## src/rtl/buff_uart_host.sv

```systemverilog
// Bus master for the buffered UART register port: polls status, drains RX bytes
// into a valid/ready stream and pushes bytes from a valid/ready stream into TX.
module buff_uart_host #(
   parameter int width          = 8,
   parameter int address_width  = 4,
   parameter int rx_address     = 0,
   parameter int tx_address     = 1,
   parameter int status_address = 2,
   parameter int rx_avail_bit   = 0,
   parameter int tx_full_bit    = 1,
   parameter int read_latency   = 1
) (
   input  logic                     clock,
   input  logic                     reset,
   output logic                     read_enable,
   output logic                     write_enable,
   output logic [address_width-1:0] active_address,
   output logic [width-1:0]         bus_wdata,
   input  logic [width-1:0]         bus_rdata,
   input  logic [width-1:0]         tx_data,
   input  logic                     tx_valid,
   output logic                     tx_ready,
   output logic [width-1:0]         rx_data,
   output logic                     rx_valid,
   input  logic                     rx_ready
);

   localparam int CountWidth = (read_latency > 1) ? $clog2(read_latency) : 1;

   typedef enum logic [2:0] {
      STATUS_RD,
      STATUS_WAIT,
      DECIDE,
      RX_RD,
      RX_WAIT,
      TX_WR
   } state_t;

   state_t                   r_state;
   logic [CountWidth-1:0]    r_waitCount;
   logic                     r_statusRxAvail;
   logic                     r_statusTxFull;
   logic [width-1:0]         r_hold;
   logic                     r_holdFull;
   logic                     r_lastServedRx;
   logic                     r_readEnable;
   logic                     r_writeEnable;
   logic [address_width-1:0] r_activeAddress;
   logic [width-1:0]         r_busWdata;
   logic [width-1:0]         r_rxData;
   logic                     r_rxValid;

   logic w_waitDone;
   logic w_rxGo;
   logic w_txGo;
   logic w_serveRx;

   assign w_waitDone = (r_waitCount == CountWidth'(read_latency - 1));
   assign w_rxGo     = r_statusRxAvail && !r_rxValid;
   assign w_txGo     = r_holdFull && !r_statusTxFull;
   // On a tie the side that was not served last goes first.
   assign w_serveRx  = w_rxGo && (!w_txGo || !r_lastServedRx);

   assign read_enable    = r_readEnable;
   assign write_enable   = r_writeEnable;
   assign active_address = r_activeAddress;
   assign bus_wdata      = r_busWdata;
   assign rx_data        = r_rxData;
   assign rx_valid       = r_rxValid;
   assign tx_ready       = !r_holdFull;

   // Strobes are registered and raised on the edge that enters their state, so the
   // reset-time STATUS_RD spends one extra cycle raising its own strobe.
   always_ff @(posedge clock or posedge reset) begin
      if (reset) begin
         r_state         <= STATUS_RD;
         r_waitCount     <= '0;
         r_statusRxAvail <= 1'b0;
         r_statusTxFull  <= 1'b0;
         r_hold          <= '0;
         r_holdFull      <= 1'b0;
         r_lastServedRx  <= 1'b0;
         r_readEnable    <= 1'b0;
         r_writeEnable   <= 1'b0;
         r_activeAddress <= address_width'(status_address);
         r_busWdata      <= '0;
         r_rxData        <= '0;
         r_rxValid       <= 1'b0;
      end else begin
         if (r_rxValid && rx_ready) begin
            r_rxValid <= 1'b0;
         end
         if (tx_valid && !r_holdFull) begin
            r_hold     <= tx_data;
            r_holdFull <= 1'b1;
         end

         case (r_state)
            STATUS_RD: begin
               if (r_readEnable) begin
                  r_readEnable <= 1'b0;
                  r_waitCount  <= '0;
                  r_state      <= STATUS_WAIT;
               end else begin
                  r_readEnable    <= 1'b1;
                  r_activeAddress <= address_width'(status_address);
               end
            end
            STATUS_WAIT: begin
               if (w_waitDone) begin
                  r_statusRxAvail <= bus_rdata[rx_avail_bit];
                  r_statusTxFull  <= bus_rdata[tx_full_bit];
                  r_state         <= DECIDE;
               end else begin
                  r_waitCount <= r_waitCount + CountWidth'(1);
               end
            end
            DECIDE: begin
               if (w_serveRx) begin
                  r_readEnable    <= 1'b1;
                  r_activeAddress <= address_width'(rx_address);
                  r_state         <= RX_RD;
               end else if (w_txGo) begin
                  r_writeEnable   <= 1'b1;
                  r_activeAddress <= address_width'(tx_address);
                  r_busWdata      <= r_hold;
                  r_state         <= TX_WR;
               end else begin
                  r_readEnable    <= 1'b1;
                  r_activeAddress <= address_width'(status_address);
                  r_state         <= STATUS_RD;
               end
            end
            RX_RD: begin
               r_readEnable <= 1'b0;
               r_waitCount  <= '0;
               r_state      <= RX_WAIT;
            end
            RX_WAIT: begin
               if (w_waitDone) begin
                  r_rxData        <= bus_rdata;
                  r_rxValid       <= 1'b1;
                  r_lastServedRx  <= 1'b1;
                  r_readEnable    <= 1'b1;
                  r_activeAddress <= address_width'(status_address);
                  r_state         <= STATUS_RD;
               end else begin
                  r_waitCount <= r_waitCount + CountWidth'(1);
               end
            end
            TX_WR: begin
               r_writeEnable   <= 1'b0;
               r_holdFull      <= 1'b0;
               r_lastServedRx  <= 1'b0;
               r_readEnable    <= 1'b1;
               r_activeAddress <= address_width'(status_address);
               r_state         <= STATUS_RD;
            end
            default: begin
               r_readEnable  <= 1'b0;
               r_writeEnable <= 1'b0;
               r_state       <= STATUS_RD;
            end
         endcase
      end
   end

endmodule

```

## config.mk

```make
export PLATFORM = ihp-sg13g2
export DESIGN_NAME = buff_uart_host
export DESIGN_NICKNAME = d
export VERILOG_FILES = /design/src/rtl/buff_uart_host.sv
export SDC_FILE = /design/constraint.sdc
export NUM_CORES = 1
export LEC_CHECK = 0
export ABC_CLOCK_PERIOD_IN_PS = 1500
export BUFFER_PORTS_ARGS = -buffer_cell sg13g2_buf_4
export CELL_PAD_IN_SITES_DETAIL_PLACEMENT = 1
export CELL_PAD_IN_SITES_GLOBAL_PLACEMENT = 1
export CORE_MARGIN = 20
export CORE_UTILIZATION = 43
export CTS_CLUSTER_DIAMETER = 100
export DETAILED_ROUTE_END_ITERATION = 7
export PLACE_DENSITY = 0.86
export SYNTH_ARGS = -nofsm -noshare
export SYNTH_HDL_FRONTEND = slang
export SYNTH_SLANG_ARGS = --single-unit
```

## constraint.sdc

```tcl
create_clock -name clock -period 1.5 [get_ports clock]
set_clock_uncertainty 0.15 [all_clocks]
set_input_delay 0 -clock clock [delete_from_list [all_inputs] [get_ports clock]]
set_output_delay 0 -clock clock [all_outputs]
set_load 0.005 [all_outputs]
```

# Yosys cells after proc, flatten, opt, wreduce, memory -nomap -nowiden
# Index checks and enable logic that the tools add are counted.
[word_totals] ff_bits=39 inputBits=20 elab_cells=85
[classes] addsub=1 n_eq_ne=12 n_mux=28 bitwise_logic=4 reduce_logical=27
[op_table] operator="4-bit case mux with 4 select lines" n=1
[op_table] operator="3-bit two-way mux" n=5
[op_table] operator="3-bit case mux with 5 select lines" n=1
[op_table] operator="3-bit AND reduction" n=5
[op_table] operator="1-bit two-way mux" n=13
[op_table] operator="2-bit != test (second input constant)" n=6
[op_table] operator="4-bit two-way mux" n=2
[op_table] operator="2-bit AND reduction" n=4
[op_table] operator="3-bit by 2-bit equality test with 1-bit output (second input constant)" n=2
[op_table] operator="3-bit equality test (second input constant)" n=2
[op_table] operator="1-bit logical AND" n=5
[op_table] operator="1-bit logical NOT" n=5
[op_table] operator="1-bit case mux with 5 select lines" n=1
[op_table] operator="2-bit two-way mux" n=2
[op_table] operator="1-bit NOT" n=4
[op_table] operator="1-bit case mux with 2 select lines" n=2
[op_table] operator="2-bit nonzero test" n=2
[op_table] operator="4-bit nonzero test" n=1
[op_table] operator="4-bit OR reduction" n=1
[op_table] operator="3-bit by 1-bit equality test with 1-bit output (second input constant)" n=1
[op_table] operator="3-bit logical NOT" n=1
[op_table] operator="3-bit != test (second input constant)" n=1
[op_table] operator="1-bit case mux with 3 select lines" n=1
[op_table] operator="3-bit nonzero test" n=1
[op_table] operator="3 further kinds" n=3

# Depth between registers and ports, before layout
# Gate-level depths: netlist (run 1).
[logic_depth] word_depth=7 ltp_mapped=5

# Worst setup path after synthesis (run 1)
# OpenSTA, ideal clock, no wires.
[synth_path] path_type="reg2reg" start="register r_holdFull" end="register r_busWdata[0] (netlist: bus_wdata[0])" arrival_time_ns=0.771 setup_slack_ns=0.457 path_stages_with_launch=6 path_cell_list="dfrbpq_1 -> nor2b_2 -> o21ai_1 -> nor3_2 -> buf_8 -> mux2_1"
[synth_between] elab_chain_cells=6
[synth_rtl] item="start: declaration" line="44" text="logic r_holdFull;"
[synth_rtl] item="start signal: assignment" line="81" text="r_holdFull <= 1'b0;"
[synth_rtl] item="start signal: assignment" line="95" text="r_holdFull <= 1'b1;"
[synth_rtl] item="start signal: assignment" line="153" text="r_holdFull <= 1'b0;"
[synth_rtl] item="1-bit logical AND (*)" line="60" text="assign w_txGo = r_holdFull && !r_statusTxFull;"
[synth_rtl] item="1-bit logical NOT" line="62" text="assign w_serveRx = w_rxGo && (!w_txGo || !r_lastServedRx);"
[synth_rtl] item="1-bit logical OR" line="62"
[synth_rtl] item="1-bit logical AND" line="62"
[synth_rtl] item="1-bit NOT (no line)"
[synth_rtl] item="3-bit AND reduction (no line) (*)"
[synth_rtl] item="end signal: assignment" line="126" text="r_busWdata <= r_hold;"
[synth_rtl] item="end: declaration" line="49" text="logic [width-1:0] r_busWdata;"
# Mark *: on every way between the ends. The rest lies on a longest branch, timed or not.
# A chain may end at the register's enable or synchronous reset.

# Final worst setup path (run 1)
[layout_path] start="register r_holdFull" end="register r_busWdata[2] (netlist: bus_wdata[2])"
# The elaborated chain is that of the path after synthesis.

==> tab_implementation.tex, run 1 <==
\begin{tabular}{lr}
\hline
Metric & Value \\
\hline
\multicolumn{2}{l}{\textbf{GRT}} \\
\quad Via count of the first global-routing pass & 1211 \\
\quad Largest net degree at the start of global routing & 9 \\
\quad Total gr overflow & 0 \\
\quad First-pass GRT wire length & 8272 um \\
\quad Global-route total usage across every layer & 5.534\% \\
\quad Number of antenna violations at the first check in global routing & 0 \\
\multicolumn{2}{l}{\textbf{Final layout}} \\
\quad Post-route core utilization & 63.38\% \\
\quad Number of antenna diodes & 0 \\
\quad Net total in the final layout & 208 \\
\quad Cell area after layout & 3772 um\^{}2 \\
\quad Fraction of layout cells with a size suffix above 1 & 29.47\% \\
\quad P\&R area growth vs syn & 39.53\% \\
\multicolumn{2}{l}{\textbf{Die}} \\
\quad Total I/O pin count & 44 \\
\quad Count of inserted tapcells & 0 \\
\quad Overall die width & 119.3 um \\
\quad Core region area & 5951 um\^{}2 \\
\quad Floorplan die height & 119.3 um \\
\quad Die Outline Area & 14230 um\^{}2 \\
\quad Site Rows & 20 \\
\quad Starting utilization of the core area & 45.43\% \\
\multicolumn{2}{l}{\textbf{Setup path}} \\
\quad Worst-path fanout max & 8 \\
\quad Crit Path Class & flip-flop to flip-flop \\
\quad Signal arrival time at the worst endpoint & 1270 ps \\
\quad Critical path cell sequence & nor2b\_2 -> o21ai\_1 -> nor3\_2 -> buf\_1 -> mux2\_1 \\
\quad Critical path launch point type & flip-flop \\
\quad Endpoint class of the critical path & flip-flop \\
\quad Crit-path max cell delay & 230 ps \\
\quad Cell with the largest stage delay on the worst path & sg13g2\_buf\_1 \\
\quad Required arrival time at the worst endpoint & 1460 ps \\
\multicolumn{2}{l}{\textbf{Synthesis}} \\
\quad Synthesized cell area & 2703 um\^{}2 \\
\quad Register area share after synthesis & 65.24\% \\
\quad Portion of synthesized cell area occupied by the leading cell type & 65.24\% \\
\quad Largest area contributor in the netlist & sg13g2\_dfrbpq\_1 \\
\quad Number of synthesized register bits & 36 \\
\quad Avg Cell Area, Syn & 23.92 um\^{}2 \\
\quad Synth Warn \# & 1 \\
\quad Post-synthesis cell type count & 23 \\
\quad Dominant cell by count in the synthesized netlist & sg13g2\_dfrbpq\_1 \\
\quad List of most frequent post-synthesis cells & 36 x sg13g2\_dfrbpq\_1, 26 x sg13g2\_mux2\_1, 6 x sg13g2\_inv\_1, 6 x sg13g2\_o21ai\_1 \\
\quad Top area cells in the synthesized netlist & sg13g2\_dfrbpq\_1 65\%, sg13g2\_mux2\_1 17\%, sg13g2\_o21ai\_1 2.0\% \\
\quad Count of mapped cells out of synthesis & 113 \\
\quad Post-synth top flop & sg13g2\_dfrbpq\_1 \\
\multicolumn{2}{l}{\textbf{Clock tree}} \\
\quad Max H-tree Level & 3 \\
\quad Clock transition at the registers of the reported paths & 40 ps \\
\quad TritonCTS clock tree & done \\
\quad Clock Tree Buf Depth & 2 \\
\quad Post-CTS setup repair buffer count & 0 \\
\quad Resized cells post-CTS & 0 \\
\quad TritonCTS Buffers & 9 \\
\quad Clock latency on the worst-skew pair & 220 ps \\
\quad Root cell of the clock tree & sg13g2\_buf\_4 \\
\quad Num Clock Sinks & 36 \\
\multicolumn{2}{l}{\textbf{Timing}} \\
\quad Setup violation total in the final timing report & 0 \\
\quad Period utilisation layout & 87.67\% \\
\quad Total negative slack for setup checks & 0 ps \\
\quad Fin. max-slew vios & 0 \\
\quad Worst max-slew margin expressed relative to the limit & 89.74\% \\
\quad Transition time of the tightest slew-check pin & 257.2 ps \\
\quad Pins over their fanout limit & 0 \\
\quad Post-layout min period & 1315 ps \\
\quad Hold Violations, Final & 0 \\
\quad Unrepaired setup endpoints after global routing & no \\
\quad Achievable clock frequency & 0.7604 GHz \\
\multicolumn{2}{l}{\textbf{Run status}} \\
\quad Result of the run & finished clean \\
\multicolumn{2}{l}{\textbf{Job}} \\
\quad Number of maximum-capacitance violations & 0 \\
\multicolumn{2}{l}{\textbf{Power and ir drop}} \\
\quad Standby leakage power & 149.9 nW \\
\quad Power per standard cell area & 944.4 nW/um\^{}2 \\
\quad Worst supply voltage drop on vdd & 4398 uV \\
\multicolumn{2}{l}{\textbf{Route}} \\
\quad Starting DRC count in detailed routing & 72 \\
\quad Number of nets with antenna violations after routing & 0 \\
\quad Detailed-route wire length & 5385 um \\
\quad DR WL/cell & 28.34 um \\
\quad DRT Pass-1 Iters & 4 \\
\quad Number of remaining DRC errors & 0 \\
\quad Via-per-instance ratio & 5.511 \\
\quad Detailed-route via count & 1047 \\
\multicolumn{2}{l}{\textbf{Hold path}} \\
\quad Min-delay worst type & flip-flop to flip-flop \\
\multicolumn{2}{l}{\textbf{Placed design}} \\
\quad Number of I/O port buffers & 41 \\
\quad Instance area at placement & 3309 um\^{}2 \\
\quad Final GP Congestion & 0.5270 \\
\quad Estimated wirelength of the detail-placed design & 4006 um \\
\hline
\end{tabular}
## report_power, final
group          internal (mW)  switching [mW]  total, mW
sequential              1.91           0.212       2.13
clock                  0.227           0.221      0.449
combinational          0.637           0.351      0.987
total                   2.78           0.784       3.56
## per-stage QoR
stage | worst slack [ps] | power (mW) | hold slack [ps] | cells
after CTS | 186.0 | 3.592 | 164.7 | 190
after global routing | 118.8 | 3.745 | 181.5 | 190
after floorplan | 457.1 | 2.612 | -25.40 | 114
final | 184.9 | 3.562 | 158.0 | 190
after detailed placement | 192.0 | 3.107 | 45.62 | 158
after global placement | 263.0 | 3.053 | 45.58 | 158
## sequential cells by signal, summed over array words and instances (netlist names)
name	flops
active_address	2
bus_wdata	8
r_hold	8
r_holdFull	1
r_lastServedRx	1
r_state	3
r_statusRxAvail	1
r_statusTxFull	1
read_enable	1
rx_data	8
rx_valid	1
write_enable	1
## layout by cell type (no fill, tap or decap), drive strengths merged
cell	synthesis	final
a21o	1	1
a21oi	5	5
a221oi	1	1
a22oi	2	2
buf	4	57
dfrbpq	36	36
dlygate4sd3	0	19
inv	7	11
mux2	26	26
nand2	4	4
nand2b	6	6
nor2	7	7
nor2b	3	3
nor3	3	3
o21ai	6	6
or2	1	1
tielo	1	2
## final cells by class
| class | instances | area [um^2] |
|---|---|---|
| Tie cell | 2 | 14.52 |
| Sequential cell | 36 | 1764 |
| Timing Repair Buffer | 67 | 956.2 |
| Clock buffer | 9 | 130.6 |
| Fill cell | 352 | 2179 |
| Clock inverter | 4 | 21.77 |
| Inverter | 7 | 43.55 |
| Multi-Input combinational cell | 65 | 841.9 |
## final timing paths
kind / startpoint / to / slack (ps) / depth (start not counted)
worst max register to register: r_holdFull$_DFFE_PP0P_ / bus_wdata[2]$_DFFE_PP0P_ / 180 / 5
max in group asynchronous: reset / active_address[1]$_DFFE_PP1P_ / 590 / 4
min in group asynchronous: reset / rx_data[7]$_DFFE_PP0P_ / 310 / 3
worst min register to register: rx_valid$_DFFE_PP0P_ / rx_valid$_DFFE_PP0P_ / 160 / 2
worst max-delay path: r_holdFull$_DFFE_PP0P_ / bus_wdata[2]$_DFFE_PP0P_ / 180 / 5
worst min-delay path: rx_valid$_DFFE_PP0P_ / rx_valid$_DFFE_PP0P_ / 160 / 2
## timing repair
item,CTS,global route
setup endpoints to repair,0,0
hold endpoints to repair,22,0
hold buffers,19,0
## kinds of logic after synthesis
group | count (synthesis) | share of synthesized area, %
flip-flops | 36 | 65.24
multiplexers | 26 | 17.45
buffers and inverters | 11 | 3.356
other | 1 | 0.2685
AO/OA/AOI/OAI | 15 | 5.501
AND/OR/NAND/NOR | 24 | 8.188
## metal layers
layer   wire length (um)  vias to the layer above  track usage (%)  part of all wire, %
Metal2              3067                      472            14.60                   57
Metal1                 -                      563                -                    -
Metal4                42                        0                0                 0.78
Metal3              2275                       12            8.357                   42
Metal5                 0                        -                0                    0
## worst max-delay path: cells and delay by family, from the launching register on
kind | cells | cell delay, ps
simple gates | 2 | 280
buf+inv | 1 | 230
flops | 1 | 210
mux | 1 | 210
compound gates | 1 | 110
No activity file was read; power rests on OpenSTA's default activity.
==> inputs of run 2 (changes only) <==
==> config.mk (replaced) <==
export PLATFORM = ihp-sg13g2
export DESIGN_NAME = buff_uart_host
export DESIGN_NICKNAME = d
export VERILOG_FILES = /design/src/rtl/buff_uart_host.sv
export SDC_FILE = /design/constraint.sdc
export NUM_CORES = 1
export LEC_CHECK = 0
export ABC_CLOCK_PERIOD_IN_PS = 1600
export BUFFER_PORTS_ARGS = -buffer_cell sg13g2_buf_4
export CELL_PAD_IN_SITES_DETAIL_PLACEMENT = 1
export CELL_PAD_IN_SITES_GLOBAL_PLACEMENT = 1
export CORE_MARGIN = 20
export CORE_UTILIZATION = 46
export DETAILED_ROUTE_END_ITERATION = 7
export PLACE_DENSITY = 0.91
export REMOVE_ABC_BUFFERS = 1
export SYNTH_ARGS = -nofsm -noshare
export SYNTH_HDL_FRONTEND = slang
export SYNTH_SLANG_ARGS = --single-unit
==> constraint.sdc (replaced) <==
create_clock -name clock -period 1.6 [get_ports clock]
set_clock_uncertainty 0.15 [all_clocks]
set_input_delay 0 -clock clock [delete_from_list [all_inputs] [get_ports clock]]
set_output_delay 0 -clock clock [all_outputs]
set_load 0.005 [all_outputs]
==> tab_implementation.tex, run 2 (synthesis gave the netlist of run 1 again) <==
\begin{tabular}{lr}
\hline
Metric & Value \\
\hline
\multicolumn{2}{l}{\textbf{Power and ir drop}} \\
\quad Sw Ratio & 22.76\% \\
\quad Logic pwr share & 28.0\% \\
\quad Sw power & 0.7675 mW \\
\quad Sequential group share of total power & 59.4\% \\
\quad Standby leakage power & 122.3 nW \\
\quad Worst supply voltage drop on vdd & 4983 uV \\
\quad Design internal power & 2.605 mW \\
\quad Power per standard cell area & 893.6 nW/um\^{}2 \\
\quad Clock power frac & 12.7\% \\
\multicolumn{2}{l}{\textbf{GRT}} \\
\quad Total gr overflow & 0 \\
\quad First-pass GRT wire length & 8834 um \\
\quad GR Metal4 Demand/Resource & 0.7266\% \\
\quad Metal3 demand-to-capacity share in global routing & 8.279\% \\
\quad Number of antenna violations at the first check in global routing & 0 \\
\quad Global routing Metal2 resource utilization & 16.40\% \\
\quad Global-route total usage across every layer & 6.056\% \\
\quad Largest net degree at the start of global routing & 9 \\
\quad Via count of the first global-routing pass & 1226 \\
\quad Most heavily used metal layer in global routing & Metal2 \\
\multicolumn{2}{l}{\textbf{Die}} \\
\quad Floorplan die height & 116.7 um \\
\quad Count of inserted tapcells & 0 \\
\quad Overall die width & 116.7 um \\
\quad Die Outline Area & 13610 um\^{}2 \\
\quad Starting utilization of the core area & 49.32\% \\
\quad Site Rows & 19 \\
\quad Total I/O pin count & 44 \\
\quad Core region area & 5481 um\^{}2 \\
\multicolumn{2}{l}{\textbf{Setup path}} \\
\quad Cell with the largest stage delay on the worst path & sg13g2\_buf\_1 \\
\quad Crit-path max cell delay & 240 ps \\
\quad Critical path launch point type & flip-flop \\
\quad Signal arrival time at the worst endpoint & 1290 ps \\
\quad Required arrival time at the worst endpoint & 1550 ps \\
\quad Worst-path fanout max & 8 \\
\quad Endpoint class of the critical path & flip-flop \\
\quad Crit Path Class & flip-flop to flip-flop \\
\quad Critical path cell sequence & nor2b\_2 -> o21ai\_1 -> nor3\_2 -> buf\_1 -> mux2\_1 \\
\multicolumn{2}{l}{\textbf{Timing}} \\
\quad Achievable clock frequency & 0.7490 GHz \\
\quad Post-layout min period & 1335 ps \\
\quad Transition time of the tightest slew-check pin & 246.9 ps \\
\quad Pins over their fanout limit & 0 \\
\quad Fin. max-slew vios & 0 \\
\quad Setup violation total in the final timing report & 0 \\
\quad Worst max-slew margin expressed relative to the limit & 90.15\% \\
\quad Unrepaired setup endpoints after global routing & no \\
\quad Hold Violations, Final & 0 \\
\quad Period utilisation layout & 83.45\% \\
\quad Total negative slack for setup checks & 0 ps \\
\multicolumn{2}{l}{\textbf{Final layout}} \\
\quad Number of cells in the finished layout apart from fillers & 190 \\
\quad P\&R area growth vs syn & 39.60\% \\
\quad Number of antenna diodes & 0 \\
\quad Most frequent cells in the layout & 50 x sg13g2\_buf\_4, 36 x sg13g2\_dfrbpq\_1, 26 x sg13g2\_mux2\_1 \\
\quad Fill cell total of the finished layout & 303 \\
\quad Fraction of layout cells with a size suffix above 1 & 30.00\% \\
\quad Total area of multi-input combinational cells & 841.9 um\^{}2 \\
\quad Net total in the final layout & 208 \\
\quad Sequential cell area & 1764 um\^{}2 \\
\quad Most common cell after layout, fill and taps aside & sg13g2\_buf\_4 \\
\multicolumn{2}{l}{\textbf{Clock tree}} \\
\quad Root cell of the clock tree & sg13g2\_buf\_4 \\
\quad Clock transition at the registers of the reported paths & 40 ps \\
\quad TritonCTS clock tree & done \\
\quad Clock latency on the worst-skew pair & 220 ps \\
\quad Resized cells post-CTS & 0 \\
\quad Clock Tree Buf Depth & 2 \\
\quad TritonCTS Buffers & 9 \\
\quad Num Clock Sinks & 36 \\
\quad Max H-tree Level & 3 \\
\multicolumn{2}{l}{\textbf{Route}} \\
\quad DR WL/cell & 30.02 um \\
\quad Via-per-instance ratio & 5.742 \\
\quad Detailed-route wire length & 5703 um \\
\quad Starting DRC count in detailed routing & 60 \\
\quad DRT Pass-1 Iters & 4 \\
\quad Number of nets with antenna violations after routing & 0 \\
\quad Detailed-route via count & 1091 \\
\quad Wire length on Metal3 & 2224 um \\
\quad Wl on Metal2 & 3302 um \\
\quad Metal4 wire length & 175 um \\
\quad Number of remaining DRC errors & 0 \\
\multicolumn{2}{l}{\textbf{Hold path}} \\
\quad Min-delay worst type & flip-flop to flip-flop \\
\multicolumn{2}{l}{\textbf{Run status}} \\
\quad Result of the run & finished clean \\
\multicolumn{2}{l}{\textbf{Placed design}} \\
\quad Number of I/O port buffers & 41 \\
\quad Final GP Congestion & 0.5351 \\
\quad Estimated wirelength of the detail-placed design & 3919 um \\
\quad Placed cells & 158 \\
\multicolumn{2}{l}{\textbf{Job}} \\
\quad Number of maximum-capacitance violations & 0 \\
\hline
\end{tabular}
[run 2: changes by cell type in the layout (fill, tap and decap cells not counted)]
| cell | previous run | this run |
|---|---|---|
| sg13g2_buf_1 | 7 | 6 |
| sg13g2_buf_2 | 0 | 1 |
[run 2: layout make-up]
| type | instances | area share (%) |
|---|---|---|
| clock buffer | 9 | 3.462 |
| clock inverter | 4 | 0.5769 |
| inverter | 7 | 1.154 |
| multi-input combinational | 65 | 22.31 |
| sequential | 36 | 46.73 |
| tie | 2 | 0.3846 |
| timing repair buffer | 67 | 25.38 |
[run 2: worst paths after layout]
| check | slack (ps) | start | cells past startpoint | end |
|---|---|---|---|---|
| hold reg to reg | 160 | active_address[1]$_DFFE_PP1P_ | 2 | active_address[1]$_DFFE_PP1P_ |
| setup / recovery | 260 | r_holdFull$_DFFE_PP0P_ | 5 | bus_wdata[0]$_DFFE_PP0P_ |
| max in group asynchronous | 560 | reset | 5 | bus_wdata[3]$_DFFE_PP0P_ |
| min in group asynchronous | 230 | reset | 3 | r_hold[4]$_DFFE_PP0P_ |
| setup reg to reg | 260 | r_holdFull$_DFFE_PP0P_ | 5 | bus_wdata[0]$_DFFE_PP0P_ |
| hold / removal | 160 | active_address[1]$_DFFE_PP1P_ | 2 | active_address[1]$_DFFE_PP1P_ |
[run 2: routing by layer]
layer | up-vias | part of all wire [%]
Metal4 | 0 | 3.1
Metal2 | 514 | 58
Metal1 | 563 | -
Metal3 | 14 | 39
Metal5 | - | 0
[run 2: stage by stage]
| step | power, mW | hold slack, ps | instance area [um^2] | worst slack, ps | utilization [%] |
|---|---|---|---|---|---|
| 5_1_grt | 3.540 | 182.4 | 3774 | 209.4 | 68.85 |
| 3_3_place_gp | 2.859 | 44.73 | 3311 | 356.6 | 60.41 |
| 6_report | 3.372 | 164.6 | 3774 | 264.8 | 68.85 |
| 2_1_floorplan | 2.427 | -25.40 | 2664 | 428.5 | - |
| 4_1_cts | 3.367 | 159.9 | 3774 | 281.8 | 68.85 |
| 3_5_place_dp | 2.914 | 45.96 | 3311 | 285.6 | 60.41 |
[run 2: what timing repair did]
| action | in CTS | in global routing |
|---|---|---|
| hold buffers | 19 | 0 |
| setup buffers | 0 | 0 |
| endpoints found under the hold margin | 21 | 0 |
[run 2: critical path: cells and delay by family, from the launching register on]
kind                   cells  cell delay, ps
DFF                        1             210
and+or+nand+nor            2             280
buffers and inverters      1             240
AOI/OAI and AO/OA          1             120
muxes                      1             220
[run 2: power by group through the flow]
stage	Combinational (mW)	Sequential [mW]	Clock (mW)
after floorplan	0.481	1.95	0
after global placement	0.867	1.99	0
after detailed placement	0.906	2.01	0
after CTS	0.943	2.00	0.427
after global routing	1.03	2.04	0.469
final	0.943	2.00	0.427
